### src/rtl/gc_gibbs_sweep_ctrl.sv
// Sequential (Gibbs) sweep controller for the graph-colouring vecmul stage.
// Optional GC_NOISE_EN adds a 16-bit LFSR threshold for stochastic bit decisions.
module gc_gibbs_sweep_ctrl #(
    parameter int          PRECISION_BITS  = 4,
    parameter int          OVERFLOW_BITS   = 4,
    parameter int          NUM_NODES       = 4,
    parameter int          NUM_NODES_BIT   = 2,
    parameter int          NUM_COLORS      = 4,
    parameter int          NUM_COLORS_BITS = 2,
    parameter int          SWEEP_BITS      = 8,
    parameter logic [15:0] LFSR_SEED       = 16'hACE1,
    localparam int         PAD_BITS        = PRECISION_BITS + OVERFLOW_BITS,
    localparam int         CBC_W           = (NUM_COLORS_BITS > 1) ? $clog2(NUM_COLORS_BITS) : 1
) (
    input  logic                                 clk,
    input  logic                                 rst,
    input  logic                                 load,
    input  logic [NUM_NODES*NUM_COLORS_BITS-1:0] nodes_init,
    input  logic                                 start,
    input  logic [SWEEP_BITS-1:0]                num_sweeps,
    input  logic [PAD_BITS-1:0]                  product,
    output logic [NUM_NODES*NUM_COLORS_BITS-1:0] nodes,
    output logic [NUM_NODES_BIT-1:0]             node_count,
    output logic [CBC_W-1:0]                     color_bit_count,
    output logic                                 busy,
    output logic                                 done
);
    localparam logic [NUM_COLORS_BITS:0] NC = NUM_COLORS[NUM_COLORS_BITS:0];

    typedef enum logic [1:0] {IDLE, EVAL, UPDATE, DONE} state_t;
    state_t state, state_nxt;

    logic [SWEEP_BITS-1:0]      sweep_cnt, sweeps_q;
    logic signed [PAD_BITS-1:0] thr;
    logic [NUM_COLORS_BITS-1:0] cur_color, cand;
    logic                       newbit, accept, last_bit, last_node, last_sweep;

`ifdef GC_NOISE_EN
    logic [15:0] lfsr;
    always_ff @(posedge clk or posedge rst) begin
        if (rst)                 lfsr <= LFSR_SEED;
        else if (state == UPDATE) lfsr <= {lfsr[14:0], lfsr[15] ^ lfsr[13] ^ lfsr[12] ^ lfsr[10]};
    end
    assign thr = $signed(lfsr[PAD_BITS-1:0]);
`else
    assign thr = '0;
`endif

    always_comb begin
        cur_color  = nodes[int'(node_count)*NUM_COLORS_BITS +: NUM_COLORS_BITS];
        newbit     = ($signed(product) > thr);
        cand       = cur_color;
        cand[color_bit_count] = newbit;
        // Colour codes at or above NUM_COLORS are illegal; such a flip is dropped.
        accept     = ({1'b0, cand} < NC);
        last_bit   = (color_bit_count == CBC_W'(NUM_COLORS_BITS - 1));
        last_node  = (node_count == NUM_NODES_BIT'(NUM_NODES - 1));
        last_sweep = ((sweep_cnt + SWEEP_BITS'(1)) == sweeps_q);
    end

    always_ff @(posedge clk or posedge rst) begin
        if (rst) state <= IDLE;
        else     state <= state_nxt;
    end

    always_comb begin
        state_nxt = state;
        case (state)
            IDLE:    if (!load && start) state_nxt = (num_sweeps == '0) ? DONE : EVAL;
            EVAL:    state_nxt = UPDATE;
            UPDATE:  if (last_bit && last_node && last_sweep) state_nxt = DONE;
                     else                                     state_nxt = EVAL;
            DONE:    state_nxt = IDLE;
            default: state_nxt = IDLE;
        endcase
    end

    always_comb begin
        busy = (state == EVAL) || (state == UPDATE);
    end

    always_ff @(posedge clk or posedge rst) begin
        if (rst) begin
            nodes           <= '0;
            node_count      <= '0;
            color_bit_count <= '0;
            sweep_cnt       <= '0;
            sweeps_q        <= '0;
            done            <= 1'b0;
        end else begin
            done <= (state == DONE);
            case (state)
                IDLE: begin
                    if (load) begin
                        nodes <= nodes_init;
                    end else if (start) begin
                        sweeps_q        <= num_sweeps;
                        sweep_cnt       <= '0;
                        node_count      <= '0;
                        color_bit_count <= '0;
                    end
                end
                UPDATE: begin
                    if (accept) nodes[int'(node_count)*NUM_COLORS_BITS +: NUM_COLORS_BITS] <= cand;
                    if (last_bit) begin
                        color_bit_count <= '0;
                        if (last_node) begin
                            node_count <= '0;
                            sweep_cnt  <= sweep_cnt + SWEEP_BITS'(1);
                        end else begin
                            node_count <= node_count + NUM_NODES_BIT'(1);
                        end
                    end else begin
                        color_bit_count <= color_bit_count + CBC_W'(1);
                    end
                end
                DONE: begin
                    node_count      <= '0;
                    color_bit_count <= '0;
                end
                default: ;
            endcase
        end
    end
endmodule

### config.mk
export PLATFORM = asap7
export DESIGN_NAME = gc_gibbs_sweep_ctrl
export DESIGN_NICKNAME = d
export VERILOG_FILES = /design/src/rtl/gc_gibbs_sweep_ctrl.sv
export SDC_FILE = /design/constraint.sdc
export NUM_CORES = 1
export LEC_CHECK = 0
export BUFFER_PORTS_ARGS = -buffer_cell BUFx2_ASAP7_75t_R
export CAP_MARGIN = 20
export CORE_MARGIN = 3
export CORE_UTILIZATION = 57
export CORNER = TC
export DETAILED_ROUTE_END_ITERATION = 6
export PLACE_DENSITY = 0.82
export SLEW_MARGIN = 5
export SYNTH_ARGS = -nofsm -noshare
export SYNTH_HDL_FRONTEND = slang
export SYNTH_SLANG_ARGS = --single-unit
export TNS_END_PERCENT = 100
### constraint.sdc
# times in ps, capacitances in fF
create_clock -name clk -period 650 [get_ports clk]
set_input_delay 65 -clock clk [delete_from_list [all_inputs] [get_ports clk]]
set_output_delay 65 -clock clk [all_outputs]
set_load 0.5 [all_outputs]
==> impl_metrics.prom, run 1 <==
# TYPE chip_impl_metric gauge
chip_impl_metric{name="drtIter0Drc",unit=""} 138
chip_impl_info{name="synth_largest_area_cell",value="DFFASRHQNx1_ASAP7_75t_R"} 1
chip_impl_metric{name="setup_violations",unit=""} 0
chip_impl_metric{name="synthToLayoutAreaGrowth",unit="%"} 17.03
chip_impl_metric{name="route.detailed.wl_per_inst",unit="µm"} 2.062
chip_impl_info{name="grt_setup_unrepaired",value="no"} 1
chip_impl_metric{name="grt_use_total",unit="%"} 4.566
chip_impl_metric{name="first_pass_grt_wire_length",unit="mm"} 1.045
chip_impl_metric{name="slew_headroom",unit="%"} 21.42
chip_impl_info{name="run_status",value="completed"} 1
chip_impl_metric{name="post_route_m2_wirelength",unit="µm"} 223
chip_impl_metric{name="hold_buffers",unit=""} 0
chip_impl_metric{name="fin_setup_tns",unit="ps"} 0
chip_impl_metric{name="firstDrtPassIters",unit=""} 3
chip_impl_metric{name="antennaDiodeCount",unit=""} 0
chip_impl_info{name="worstSetupPathType",value="reg -> reg"} 1
chip_impl_info{name="cp-end-kind",value="flip-flop"} 1
chip_impl_metric{name="groute.layer.m4.usage",unit="%"} 2.228
chip_impl_info{name="timing.critical_path.slowest_stage_cell",value="DFFASRHQNx1_ASAP7_75t_R"} 1
chip_impl_metric{name="maximum_vdd_drop",unit="mV"} 0.7965
chip_impl_metric{name="drive_gt1_share",unit="%"} 38.38
chip_impl_metric{name="number_of_i_o_port_buffers",unit=""} 40
chip_impl_info{name="global_route.peak_usage_layer",value="M2"} 1
chip_impl_metric{name="timing_max_transition_violations_final",unit=""} 0
chip_impl_info{name="cts_root_buf",value="BUFx2_ASAP7_75t_R"} 1
chip_impl_metric{name="gr-usage-m2",unit="%"} 9.571
chip_impl_metric{name="finalHoldViolCount",unit=""} 0
chip_impl_metric{name="critPathRequiredTime",unit="ps"} 684
chip_impl_metric{name="synth.distinct_cells",unit=""} 34
chip_impl_metric{name="core.rowCount",unit=""} 26
chip_impl_metric{name="core_region_area",unit="µm²"} 50.80
chip_impl_metric{name="ys_seq_elements",unit=""} 30
chip_impl_info{name="critical_path.top_delay_family",value="simple AND/OR/NAND/NOR gates"} 1
chip_impl_metric{name="gr-total-overflow",unit=""} 0
chip_impl_metric{name="timing.final.crit_period",unit="ps"} 363.5
chip_impl_metric{name="die_h",unit="µm"} 13.26
chip_impl_info{name="timing.critical_path.cells",value="NAND2x1, OR3x1, AO222x2, OA21x2"} 1
chip_impl_metric{name="power.static_leakage",unit="nW"} 26.04
chip_impl_metric{name="die_area",unit="µm²"} 175.8
chip_impl_info{name="cts_tree",value="done"} 1
chip_impl_metric{name="critical_path_buf_inv_count",unit=""} 0
chip_impl_metric{name="tritoncts.num_buffers",unit=""} 5
chip_impl_metric{name="detail_route.wirelength",unit="µm"} 666
chip_impl_metric{name="first_global_vias",unit=""} 2026
chip_impl_metric{name="via_density_per_instance",unit=""} 6.882
chip_impl_metric{name="power-per-cell-area",unit="nW/µm²"} 2957
chip_impl_metric{name="tightestPinTransition",unit="ps"} 251.5
chip_impl_info{name="worstHoldPathType",value="in -> reg"} 1
chip_impl_metric{name="postSynth.asyncResetShare",unit="%"} 100.0
chip_impl_info{name="synth-main-ff-cell",value="DFFASRHQNx1_ASAP7_75t_R"} 1
chip_impl_metric{name="mappedNetlistArea",unit="µm²"} 30.05
chip_impl_metric{name="m4WireLength",unit="µm"} 85
chip_impl_metric{name="arrival",unit="ps"} 398
chip_impl_metric{name="layout.nets",unit=""} 298
chip_impl_metric{name="detailroute.via_count",unit=""} 2223
chip_impl_metric{name="finalClockSkew",unit="ps"} 4.696
chip_impl_metric{name="achievable-frequency",unit="MHz"} 2751
chip_impl_metric{name="grt_start_max_net_pins",unit=""} 31
chip_impl_metric{name="synth_area_per_cell",unit="µm²"} 0.1438
chip_impl_metric{name="clk_pin_slew",unit="ps"} 30
chip_impl_metric{name="ys_seq_area_share",unit="%"} 37.85
chip_impl_metric{name="power",unit="W"} 0.0001040
chip_impl_metric{name="initial_core_util",unit="%"} 59.16
chip_impl_metric{name="antenna_left",unit=""} 0
chip_impl_metric{name="grt_util_m3",unit="%"} 8.491
chip_impl_metric{name="ctsResizeCount",unit=""} 0
chip_impl_metric{name="gpl.final_weighted_congestion",unit=""} 0.5358
chip_impl_metric{name="post_detailed_route_drc_marker_count",unit=""} 0
chip_impl_info{name="post-synth-top-count-cell",value="DFFASRHQNx1_ASAP7_75t_R"} 1
chip_impl_metric{name="timing.final.crit_share",unit="%"} 55.93
chip_impl_metric{name="boundaryPins",unit=""} 41
chip_impl_metric{name="cap_violations",unit=""} 0
chip_impl_metric{name="post-dp-hpwl",unit="µm"} 542.4
chip_impl_metric{name="setup_bufs_post_cts",unit=""} 0
chip_impl_metric{name="worst-path-max-fanout",unit=""} 22
chip_impl_metric{name="yosys_warnings",unit=""} 1
chip_impl_metric{name="clkSinkCount",unit=""} 30
chip_impl_metric{name="clock_latency",unit="ps"} 51
chip_impl_metric{name="cts_buffer_depth",unit=""} 2
chip_impl_metric{name="share_of_the_synthesized_area_in_the_top_cell_type",unit="%"} 37.85
chip_impl_info{name="synth_commonest_cells",value="DFFASRHQNx1_ASAP7_75t_R (30), INVx1_ASAP7_75t_R (21), NAND2x1_ASAP7_75t_R (20)"} 1
chip_impl_metric{name="wl_m3",unit="µm"} 313
chip_impl_metric{name="worst_path_largest_cell_delay",unit="ps"} 111
chip_impl_info{name="critical_path.startpoint_type",value="flip-flop"} 1
chip_impl_info{name="synth.area.top_cells",value="DFFASRHQNx1_ASAP7_75t_R (38%), NAND2x1_ASAP7_75t_R (5.8%), OA21x2_ASAP7_75t_R (5.8%), OAI21x1_ASAP7_75t_R (5.0%), XNOR2x2_ASAP7_75t_R (4.8%)"} 1
chip_impl_metric{name="die_w",unit="µm"} 13.26
chip_impl_metric{name="netlist_instances",unit=""} 209
chip_impl_metric{name="cts-htree-levels",unit=""} 2
==> worst paths after layout <==
kind	startpoint	endpoint	slack [ps]	cells after the start
min reg2reg	sweeps_q[1]	sweeps_q[1]	72	2
max reg2reg	state[0]	sweep_cnt[5]	286	4
min in group asynchronous	rst	nodes[7]	73	2
max	state[0]	sweep_cnt[5]	286	4
max in group asynchronous	rst	state[1]	533	2
min	num_sweeps[1]	sweeps_q[1]	32	2
==> report_power, final <==
group	internal, W	switching, W	total, W
Combinational	0.0000102	0.00000866	0.0000189
Clock	0.0000208	0.0000185	0.0000393
Sequential	0.0000433	0.00000247	0.0000458
Total	0.0000743	0.0000296	0.000104
==> through the flow <==
step	hold WS (ps)	area [µm²]	utilization (%)	worst slack (ps)	std cells
CTS	31.72	35.17	69.23	294.0	323
global placement	73.38	34.35	67.62	306.4	315
detailed placement	73.64	34.35	67.62	299.0	315
finish	32.12	35.17	69.23	286.5	323
global route	28.81	35.17	69.23	280.1	323
floorplan	71.17	31.32	-	391.7	238
==> state kept, by name (all words and copies together), names as in the netlist <==
name,count
color_bit_count,1
done,1
node_count,2
nodes,8
state,2
sweep_cnt,8
sweeps_q,8
==> final cells by class <==
class,count,area (µm²)
flip-flops and latches,30,11.37
well taps,52,1.516
tie cells,30,1.312
fillers,283,15.63
clock buffers,8,0.8165
repair buffers,40,2.916
multi-input cells,139,16.14
inverters,24,1.094
==> kinds of logic after synthesis <==
logic type             after synthesis  synth area share (%)
AO/OA/AOI/OAI                       63                 27.03
XOR/XNOR                            12                 6.405
other                                1                0.1456
buffers and inverters               39                 8.297
AND/OR/NAND/NOR                     64                 20.28
flip-flops                          30                 37.85
==> placed cells by master, fill, tap and decap left out, types with 4 or more instances in the layout <==
master	instances
OA21x2_ASAP7_75t_R	17
AO21x1_ASAP7_75t_R	6
OR4x1_ASAP7_75t_R	8
OA31x2_ASAP7_75t_R	6
AO221x1_ASAP7_75t_R	4
TIEHIx1_ASAP7_75t_R	30
AND3x1_ASAP7_75t_R	4
NAND2x1_ASAP7_75t_R	20
INVx1_ASAP7_75t_R	21
AND4x1_ASAP7_75t_R	4
BUFx2_ASAP7_75t_R	46
DFFASRHQNx1_ASAP7_75t_R	30
AO32x1_ASAP7_75t_R	7
OR2x2_ASAP7_75t_R	4
OR3x1_ASAP7_75t_R	10
OAI21x1_ASAP7_75t_R	13
AND2x2_ASAP7_75t_R	4
XNOR2x2_ASAP7_75t_R	9
==> routing by layer <==
layer / part of all wire, % / vias up
M1: - / 837
M2: 33 / 1191
M3: 47 / 166
M4: 13 / 29
M5: 6.6 / 0
M6: 0 / 0
M7: 0 / -
No activity file was read; power rests on OpenSTA's default activity.
==> run 2: changes to the inputs <==
--- a/config.mk
+++ b/config.mk
@@ -5,13 +5,14 @@
 export SDC_FILE = /design/constraint.sdc
 export NUM_CORES = 1
 export LEC_CHECK = 0
+export ABC_AREA = 1
 export BUFFER_PORTS_ARGS = -buffer_cell BUFx2_ASAP7_75t_R
 export CAP_MARGIN = 20
 export CORE_MARGIN = 3
-export CORE_UTILIZATION = 57
+export CORE_UTILIZATION = 56
 export CORNER = TC
 export DETAILED_ROUTE_END_ITERATION = 6
-export PLACE_DENSITY = 0.82
+export PLACE_DENSITY = 0.81
 export SLEW_MARGIN = 5
 export SYNTH_ARGS = -nofsm -noshare
 export SYNTH_HDL_FRONTEND = slang
==> constraint.sdc (replaced) <==
# times in ps, capacitances in fF
create_clock -name clk -period 370 [get_ports clk]
set_input_delay 37 -clock clk [delete_from_list [all_inputs] [get_ports clk]]
set_output_delay 37 -clock clk [all_outputs]
set_load 0.5 [all_outputs]
==> run 2 against run 1 <==
Die area shrank 0.32%; critical path depth up 4; sequential power increased to 3.5 times the previous value; sequential share of layout area is 0.31 points higher; non-clock buffer count is the same; clock skew about the same; global-route usage is 0.11 points higher; clock power grew 33%; register-to-register slack got worse by 210 ps; highest routed layer unchanged.
==> impl_metrics.prom, run 2 <==
# TYPE chip_impl_metric gauge
chip_impl_info{name="run_status",value="completed"} 1
chip_impl_metric{name="timing_max_transition_violations_final",unit=""} 0
chip_impl_metric{name="num-fill-cells",unit=""} 270
chip_impl_info{name="synth.area.top_cells",value="DFFASRHQNx1_ASAP7_75t_R (39%), NOR2x1_ASAP7_75t_R (8.0%), AO21x1_ASAP7_75t_R (6.3%), AO32x1_ASAP7_75t_R (5.2%), INVx1_ASAP7_75t_R (5.1%)"} 1
chip_impl_info{name="reg.largest.list",value="nodes x8, sweep_cnt x8, sweeps_q x8"} 1
chip_impl_metric{name="ctsResizeCount",unit=""} 0
chip_impl_metric{name="worst_path_largest_cell_delay",unit="ps"} 95
chip_impl_metric{name="fin_setup_tns",unit="ps"} 0
chip_impl_metric{name="cts_buffer_depth",unit=""} 2
chip_impl_metric{name="power.static_leakage",unit="nW"} 22.11
chip_impl_info{name="worstHoldPathType",value="in -> reg"} 1
chip_impl_metric{name="tightestPinTransition",unit="ps"} 256.7
chip_impl_metric{name="antenna_left",unit=""} 0
chip_impl_metric{name="power-per-cell-area",unit="nW/µm²"} 12290
chip_impl_metric{name="synth_xor_xnor_area_share",unit="%"} 2.235
chip_impl_metric{name="finish.cell_count_without_fillers",unit=""} 340
chip_impl_metric{name="post_route_m2_wirelength",unit="µm"} 203
chip_impl_metric{name="boundaryPins",unit=""} 41
chip_impl_metric{name="number_of_i_o_port_buffers",unit=""} 40
chip_impl_metric{name="tritoncts.num_buffers",unit=""} 5
chip_impl_info{name="critical-path-top-cell-by-count",value="OAI21x1_ASAP7_75t_R"} 1
chip_impl_metric{name="synth_area_per_cell",unit="µm²"} 0.1322
chip_impl_metric{name="mappedNetlistArea",unit="µm²"} 29.35
chip_impl_info{name="grt_setup_unrepaired",value="no"} 1
chip_impl_metric{name="post_detailed_route_drc_marker_count",unit=""} 0
chip_impl_metric{name="finalClockSkew",unit="ps"} 4.720
chip_impl_metric{name="first_global_vias",unit=""} 2133
chip_impl_metric{name="worst-path-max-fanout",unit=""} 7
chip_impl_metric{name="share_of_the_synthesized_area_in_the_top_cell_type",unit="%"} 38.75
chip_impl_info{name="cp-end-kind",value="flip-flop"} 1
chip_impl_metric{name="slew_headroom",unit="%"} 19.78
chip_impl_info{name="synth_comb_area_leader",value="simple AND/OR/NAND/NOR gates"} 1
chip_impl_metric{name="maximum_vdd_drop",unit="mV"} 2.456
chip_impl_metric{name="yosys.area_share.simple",unit="%"} 28.42
chip_impl_metric{name="synth_compound_gate_area_share",unit="%"} 21.26
chip_impl_info{name="synth_commonest_cells",value="INVx1_ASAP7_75t_R (34), DFFASRHQNx1_ASAP7_75t_R (30), NOR2x1_ASAP7_75t_R (27)"} 1
chip_impl_metric{name="die_area",unit="µm²"} 175.3
chip_impl_info{name="final_common_cell",value="BUFx2_ASAP7_75t_R"} 1
chip_impl_metric{name="clkSinkCount",unit=""} 30
chip_impl_metric{name="core_region_area",unit="µm²"} 48.48
chip_impl_metric{name="initial_core_util",unit="%"} 60.54
chip_impl_info{name="timing.critical_path.cells",value="NOR2x2, NAND2x1, NOR3x1, OAI21x1, OAI21x1, NOR2x1, NAND3x1, AOI21x1"} 1
chip_impl_metric{name="detail_route.wirelength",unit="µm"} 664
chip_impl_metric{name="clock_latency",unit="ps"} 50
chip_impl_metric{name="power",unit="W"} 0.0004279
chip_impl_metric{name="route.detailed.wl_per_inst",unit="µm"} 1.953
chip_impl_metric{name="grt_use_total",unit="%"} 4.678
chip_impl_metric{name="critical_path_buf_inv_count",unit=""} 0
chip_impl_metric{name="via_density_per_instance",unit=""} 6.462
chip_impl_info{name="synth_largest_area_cell",value="DFFASRHQNx1_ASAP7_75t_R"} 1
chip_impl_metric{name="cap_violations",unit=""} 0
chip_impl_info{name="worstSetupPathType",value="reg -> reg"} 1
chip_impl_metric{name="gpl.final_weighted_congestion",unit=""} 0.5594
chip_impl_metric{name="finalHoldViolCount",unit=""} 0
chip_impl_metric{name="postSynth.asyncResetShare",unit="%"} 100.0
chip_impl_metric{name="netlist_instances",unit=""} 222
chip_impl_metric{name="wl_m3",unit="µm"} 298
chip_impl_metric{name="die_h",unit="µm"} 13.24
chip_impl_metric{name="antennaDiodeCount",unit=""} 0
chip_impl_info{name="critical_path.startpoint_type",value="flip-flop"} 1
chip_impl_metric{name="core.rowCount",unit=""} 25
chip_impl_metric{name="firstDrtPassIters",unit=""} 6
chip_impl_metric{name="synthToLayoutAreaGrowth",unit="%"} 18.68
chip_impl_metric{name="arrival",unit="ps"} 329
chip_impl_metric{name="drtIter0Drc",unit=""} 142
chip_impl_metric{name="gr-total-overflow",unit=""} 0
chip_impl_metric{name="layout.nets",unit=""} 319
chip_impl_metric{name="hold_buffers",unit=""} 0
chip_impl_metric{name="first_pass_grt_wire_length",unit="mm"} 1.068
chip_impl_metric{name="setup_violations",unit=""} 0
chip_impl_metric{name="yosys_warnings",unit=""} 1
chip_impl_info{name="cts_root_buf",value="BUFx2_ASAP7_75t_R"} 1
chip_impl_metric{name="detailroute.via_count",unit=""} 2197
chip_impl_metric{name="layout.core_utilization",unit="%"} 71.85
chip_impl_metric{name="synth.distinct_cells",unit=""} 33
chip_impl_metric{name="grt_start_max_net_pins",unit=""} 31
chip_impl_metric{name="timing.final.crit_period",unit="ps"} 298.2
chip_impl_metric{name="critPathRequiredTime",unit="ps"} 401
chip_impl_info{name="critical_path.top_delay_family",value="simple AND/OR/NAND/NOR gates"} 1
chip_impl_metric{name="setup_bufs_post_cts",unit=""} 0
chip_impl_metric{name="ys_seq_elements",unit=""} 30
chip_impl_metric{name="cts-htree-levels",unit=""} 2
chip_impl_info{name="synth-main-ff-cell",value="DFFASRHQNx1_ASAP7_75t_R"} 1
chip_impl_metric{name="m4WireLength",unit="µm"} 114
chip_impl_metric{name="placedCellCount",unit=""} 334
chip_impl_metric{name="drive_gt1_share",unit="%"} 25.52
chip_impl_metric{name="ys_seq_area_share",unit="%"} 38.75
chip_impl_metric{name="clk_pin_slew",unit="ps"} 27
chip_impl_metric{name="timing.final.crit_share",unit="%"} 80.58
chip_impl_info{name="timing.critical_path.slowest_stage_cell",value="DFFASRHQNx1_ASAP7_75t_R"} 1
chip_impl_metric{name="post-dp-hpwl",unit="µm"} 553
chip_impl_metric{name="synth_fa_ha_area_share",unit="%"} 0
chip_impl_info{name="post-synth-top-count-cell",value="INVx1_ASAP7_75t_R"} 1
chip_impl_info{name="cts_tree",value="done"} 1
chip_impl_info{name="layout.cells.most_common_list",value="BUFx2_ASAP7_75t_R (45), INVx1_ASAP7_75t_R (34), DFFASRHQNx1_ASAP7_75t_R (30), TIEHIx1_ASAP7_75t_R (30), NOR2x1_ASAP7_75t_R (27)"} 1
chip_impl_metric{name="achievable-frequency",unit="MHz"} 3354
chip_impl_metric{name="fin_hold_ws",unit="ps"} 6.081
chip_impl_metric{name="die_w",unit="µm"} 13.24
[run 2: cell families after synthesis]
| group | Yosys count |
|---|---|
| flip-flops | 30 |
| other | 1 |
| AND/OR/NAND/NOR | 80 |
| buffers and inverters | 49 |
| AO/OA/AOI/OAI | 58 |
| XOR/XNOR | 4 |
[run 2: final cells by class]
cell class	instances	area, µm²	share of cell area [%]
inverters	42	1.997	5.735
tie cells	30	1.312	3.767
multi-input cells	142	15.24	43.74
repair buffers	40	2.916	8.372
clock buffers	6	0.5395	1.549
well taps	50	1.458	4.186
flip-flops and latches	30	11.37	32.65
[run 2: metrics by stage]
step,cell area (µm²),setup slack (ps)
final,34.83,71.85
after floorplan,30.62,115.3
after global placement,34.29,82.87
after detailed placement,34.29,76.77
after global routing,34.83,61.21
after CTS,34.83,73.79
[run 2: metal layers]
metal | share of wire (%) | global-route usage [%] | vias up
M1 | - | - | 839
M6 | 0 | 0 | 0
M3 | 45 | 8.153 | 170
M2 | 31 | 9.273 | 1157
M7 | 0 | 0 | -
M4 | 17 | 3.272 | 31
M5 | 7.2 | 2.444 | 0
[run 2: power breakdown]
part,internal (W),switching [W]
logic,0.000101,0.000114
registers,0.000127,0.0000346
clock network,0.0000228,0.0000294
[run 2: final timing paths]
check                      slack, ps  depth (start not counted)     startpoint           end
max                               72                          8   sweep_cnt[0]      state[1]
min                                6                          2  num_sweeps[0]   sweeps_q[0]
max reg2reg                       72                          8   sweep_cnt[0]      state[1]
min reg2reg                       63                          1   sweep_cnt[6]  sweep_cnt[6]
max in group asynchronous        278                          2            rst   sweeps_q[5]
min in group asynchronous         49                          2            rst      nodes[6]
==> run 3: changes to the inputs <==
==> constraint.sdc (replaced) <==
# times in ps, capacitances in fF
create_clock -name clk -period 285 [get_ports clk]
set_input_delay 28.5 -clock clk [delete_from_list [all_inputs] [get_ports clk]]
set_output_delay 28.5 -clock clk [all_outputs]
set_load 0.5 [all_outputs]
==> run 3 against run 2 <==
Critical endpoint is now busy; largest power group unchanged; clock power is 70% higher; hold slack gained 0.56 ps; critical path depth shrank 3; combinational power is 40% higher; die area did not move; via count grew 3.0%; first-iteration DRC count shrank 20%; count of clock-buffer cells in the layout up 2; worst setup slack worse by 51 ps.
==> impl_metrics.prom, run 3 (synthesis results as in run 2) <==
# TYPE chip_impl_metric gauge
chip_impl_metric{name="drive_gt1_share",unit="%"} 29.18
chip_impl_metric{name="power.static_leakage",unit="nW"} 24.27
chip_impl_metric{name="setup_bufs_post_cts",unit=""} 0
chip_impl_info{name="run_status",value="completed"} 1
chip_impl_info{name="rr_endpoint",value="state[1]"} 1
chip_impl_metric{name="setup_slack",unit="ps"} 20.42
chip_impl_metric{name="worst-path-max-fanout",unit=""} 6
chip_impl_metric{name="grt_start_max_net_pins",unit=""} 31
chip_impl_metric{name="gpl.final_weighted_congestion",unit=""} 0.5461
chip_impl_metric{name="core.rowCount",unit=""} 25
chip_impl_metric{name="cap_violations",unit=""} 0
chip_impl_metric{name="finalHoldViolCount",unit=""} 0
chip_impl_metric{name="post-dp-hpwl",unit="µm"} 553.9
chip_impl_metric{name="antenna_left",unit=""} 0
chip_impl_metric{name="first_pass_grt_wire_length",unit="mm"} 1.061
chip_impl_metric{name="timing.final.crit_share",unit="%"} 92.84
chip_impl_metric{name="worstRegToRegCells",unit=""} 9
chip_impl_metric{name="route.detailed.wl_per_inst",unit="µm"} 1.859
chip_impl_metric{name="post_detailed_route_drc_marker_count",unit=""} 0
chip_impl_metric{name="grt_use_total",unit="%"} 4.659
chip_impl_metric{name="maximum_vdd_drop",unit="mV"} 3.966
chip_impl_metric{name="power-per-cell-area",unit="nW/µm²"} 16290
chip_impl_info{name="maxUsedRoutingLayer",value="M5"} 1
chip_impl_info{name="critical_path.startpoint_type",value="flip-flop"} 1
chip_impl_metric{name="hold_buffers",unit=""} 3
chip_impl_metric{name="regToRegSetupSlack",unit="ps"} 22
chip_impl_metric{name="drtIter0Drc",unit=""} 113
chip_impl_metric{name="arrival",unit="ps"} 236
chip_impl_metric{name="detail_route.wirelength",unit="µm"} 660
chip_impl_metric{name="post_route_m2_wirelength",unit="µm"} 198
chip_impl_metric{name="first_global_vias",unit=""} 2180
chip_impl_metric{name="tightestPinTransition",unit="ps"} 92.93
chip_impl_metric{name="die_h",unit="µm"} 13.24
chip_impl_metric{name="initial_core_util",unit="%"} 60.54
chip_impl_metric{name="critPathRequiredTime",unit="ps"} 257
chip_impl_metric{name="clock_latency",unit="ps"} 50
chip_impl_metric{name="die_w",unit="µm"} 13.24
chip_impl_info{name="reg.largest.list",value="nodes x8, sweep_cnt x8, sweeps_q x8"} 1
chip_impl_metric{name="antennaDiodeCount",unit=""} 0
chip_impl_metric{name="layout.core_utilization",unit="%"} 74.68
chip_impl_metric{name="placedCellCount",unit=""} 344
chip_impl_metric{name="detailedPlace.worstSlack",unit="ps"} 23.04
chip_impl_metric{name="synthToLayoutAreaGrowth",unit="%"} 23.35
chip_impl_metric{name="finish.cell_count_without_fillers",unit=""} 355
chip_impl_metric{name="tritoncts.num_buffers",unit=""} 5
chip_impl_metric{name="layout.nets",unit=""} 332
chip_impl_info{name="worstSetupPathType",value="reg -> out"} 1
chip_impl_info{name="cts_tree",value="done"} 1
chip_impl_metric{name="firstDrtPassIters",unit=""} 3
chip_impl_metric{name="clk_pin_slew",unit="ps"} 28
chip_impl_metric{name="die_area",unit="µm²"} 175.3
chip_impl_metric{name="slew_headroom",unit="%"} 70.96
chip_impl_metric{name="ctsResizeCount",unit=""} 0
chip_impl_metric{name="timing.final.crit_period",unit="ps"} 264.6
chip_impl_info{name="worstHoldPathType",value="in -> async"} 1
chip_impl_metric{name="gr-total-overflow",unit=""} 0
chip_impl_metric{name="setup_violations",unit=""} 0
chip_impl_metric{name="via_density_per_instance",unit=""} 6.375
chip_impl_metric{name="core_region_area",unit="µm²"} 48.48
chip_impl_metric{name="detailroute.via_count",unit=""} 2263
chip_impl_metric{name="m4WireLength",unit="µm"} 115
chip_impl_info{name="cp-end-kind",value="output port"} 1
chip_impl_metric{name="finalClockSkew",unit="ps"} 4.285
chip_impl_metric{name="number_of_i_o_port_buffers",unit=""} 40
chip_impl_metric{name="achievable-frequency",unit="MHz"} 3780
chip_impl_metric{name="boundaryPins",unit=""} 41
chip_impl_metric{name="wl_m3",unit="µm"} 294
chip_impl_metric{name="cts-htree-levels",unit=""} 2
chip_impl_metric{name="clkSinkCount",unit=""} 30
chip_impl_metric{name="cts_buffer_depth",unit=""} 2
chip_impl_info{name="critical_path.reg2reg.startpoint",value="sweep_cnt[3]"} 1
chip_impl_metric{name="timing_max_transition_violations_final",unit=""} 0
chip_impl_info{name="final_common_cell",value="BUFx2_ASAP7_75t_R"} 1
chip_impl_metric{name="fin_setup_tns",unit="ps"} 0
chip_impl_metric{name="fin_hold_ws",unit="ps"} 6.644
chip_impl_info{name="grt_setup_unrepaired",value="no"} 1
chip_impl_info{name="layout.cells.most_common_list",value="BUFx2_ASAP7_75t_R (49), INVx1_ASAP7_75t_R (34), DFFASRHQNx1_ASAP7_75t_R (30), TIEHIx1_ASAP7_75t_R (30), NOR2x1_ASAP7_75t_R (27)"} 1
chip_impl_info{name="cts_root_buf",value="BUFx2_ASAP7_75t_R"} 1
-- run 3: metrics by stage --
stage                     instance area, µm²  total power [W]
final                                  36.20        0.0005896
after global routing                   36.20        0.0006134
after CTS                              36.20        0.0005909
after detailed placement               35.17        0.0005031
after global placement                 35.17        0.0005008
after floorplan                        30.62        0.0004312
-- run 3: final cells by class --
class,instances,area [µm²]
clock buffer,8,0.8165
fill,279,12.28
inverter,42,1.997
multi-input combinational,142,15.24
sequential,30,11.37
tap,50,1.458
tie,30,1.312
timing repair buffer,53,4.010
-- run 3: worst max-delay path by stage --
stage,from,endpoint,cells past startpoint
6_report,state[1],busy,5
5_1_grt,state[1],busy,5
4_1_cts,state[1],busy,5
3_5_place_dp,sweep_cnt[3],state[1],9
3_3_place_gp,sweep_cnt[3],state[1],9
2_1_floorplan,sweep_cnt[2],state[1],9
-- run 3: where the power goes --
part,switching (W),internal [W],total [W]
logic,0.000159,0.000142,0.000301
clock network,0.0000414,0.0000474,0.0000889
registers,0.0000360,0.000164,0.000200
total,0.000236,0.000353,0.000590
-- run 3: worst max-delay path, stage by stage, from the launching register on --
cell	delay [ps]
DFFASRHQNx1_ASAP7_75t_R	88
INVx1_ASAP7_75t_R	37
NOR2x1_ASAP7_75t_R	16
INVx1_ASAP7_75t_R	15
NAND2x1_ASAP7_75t_R	10
BUFx2_ASAP7_75t_R	19
-- run 3: per-layer routing --
layer  vias to the layer above  GRT usage, %
M7                           -             0
M6                           0             0
M5                           0         2.625
M4                          36         3.250
M3                         178         8.153
M2                        1181         9.045
M1                         868             -
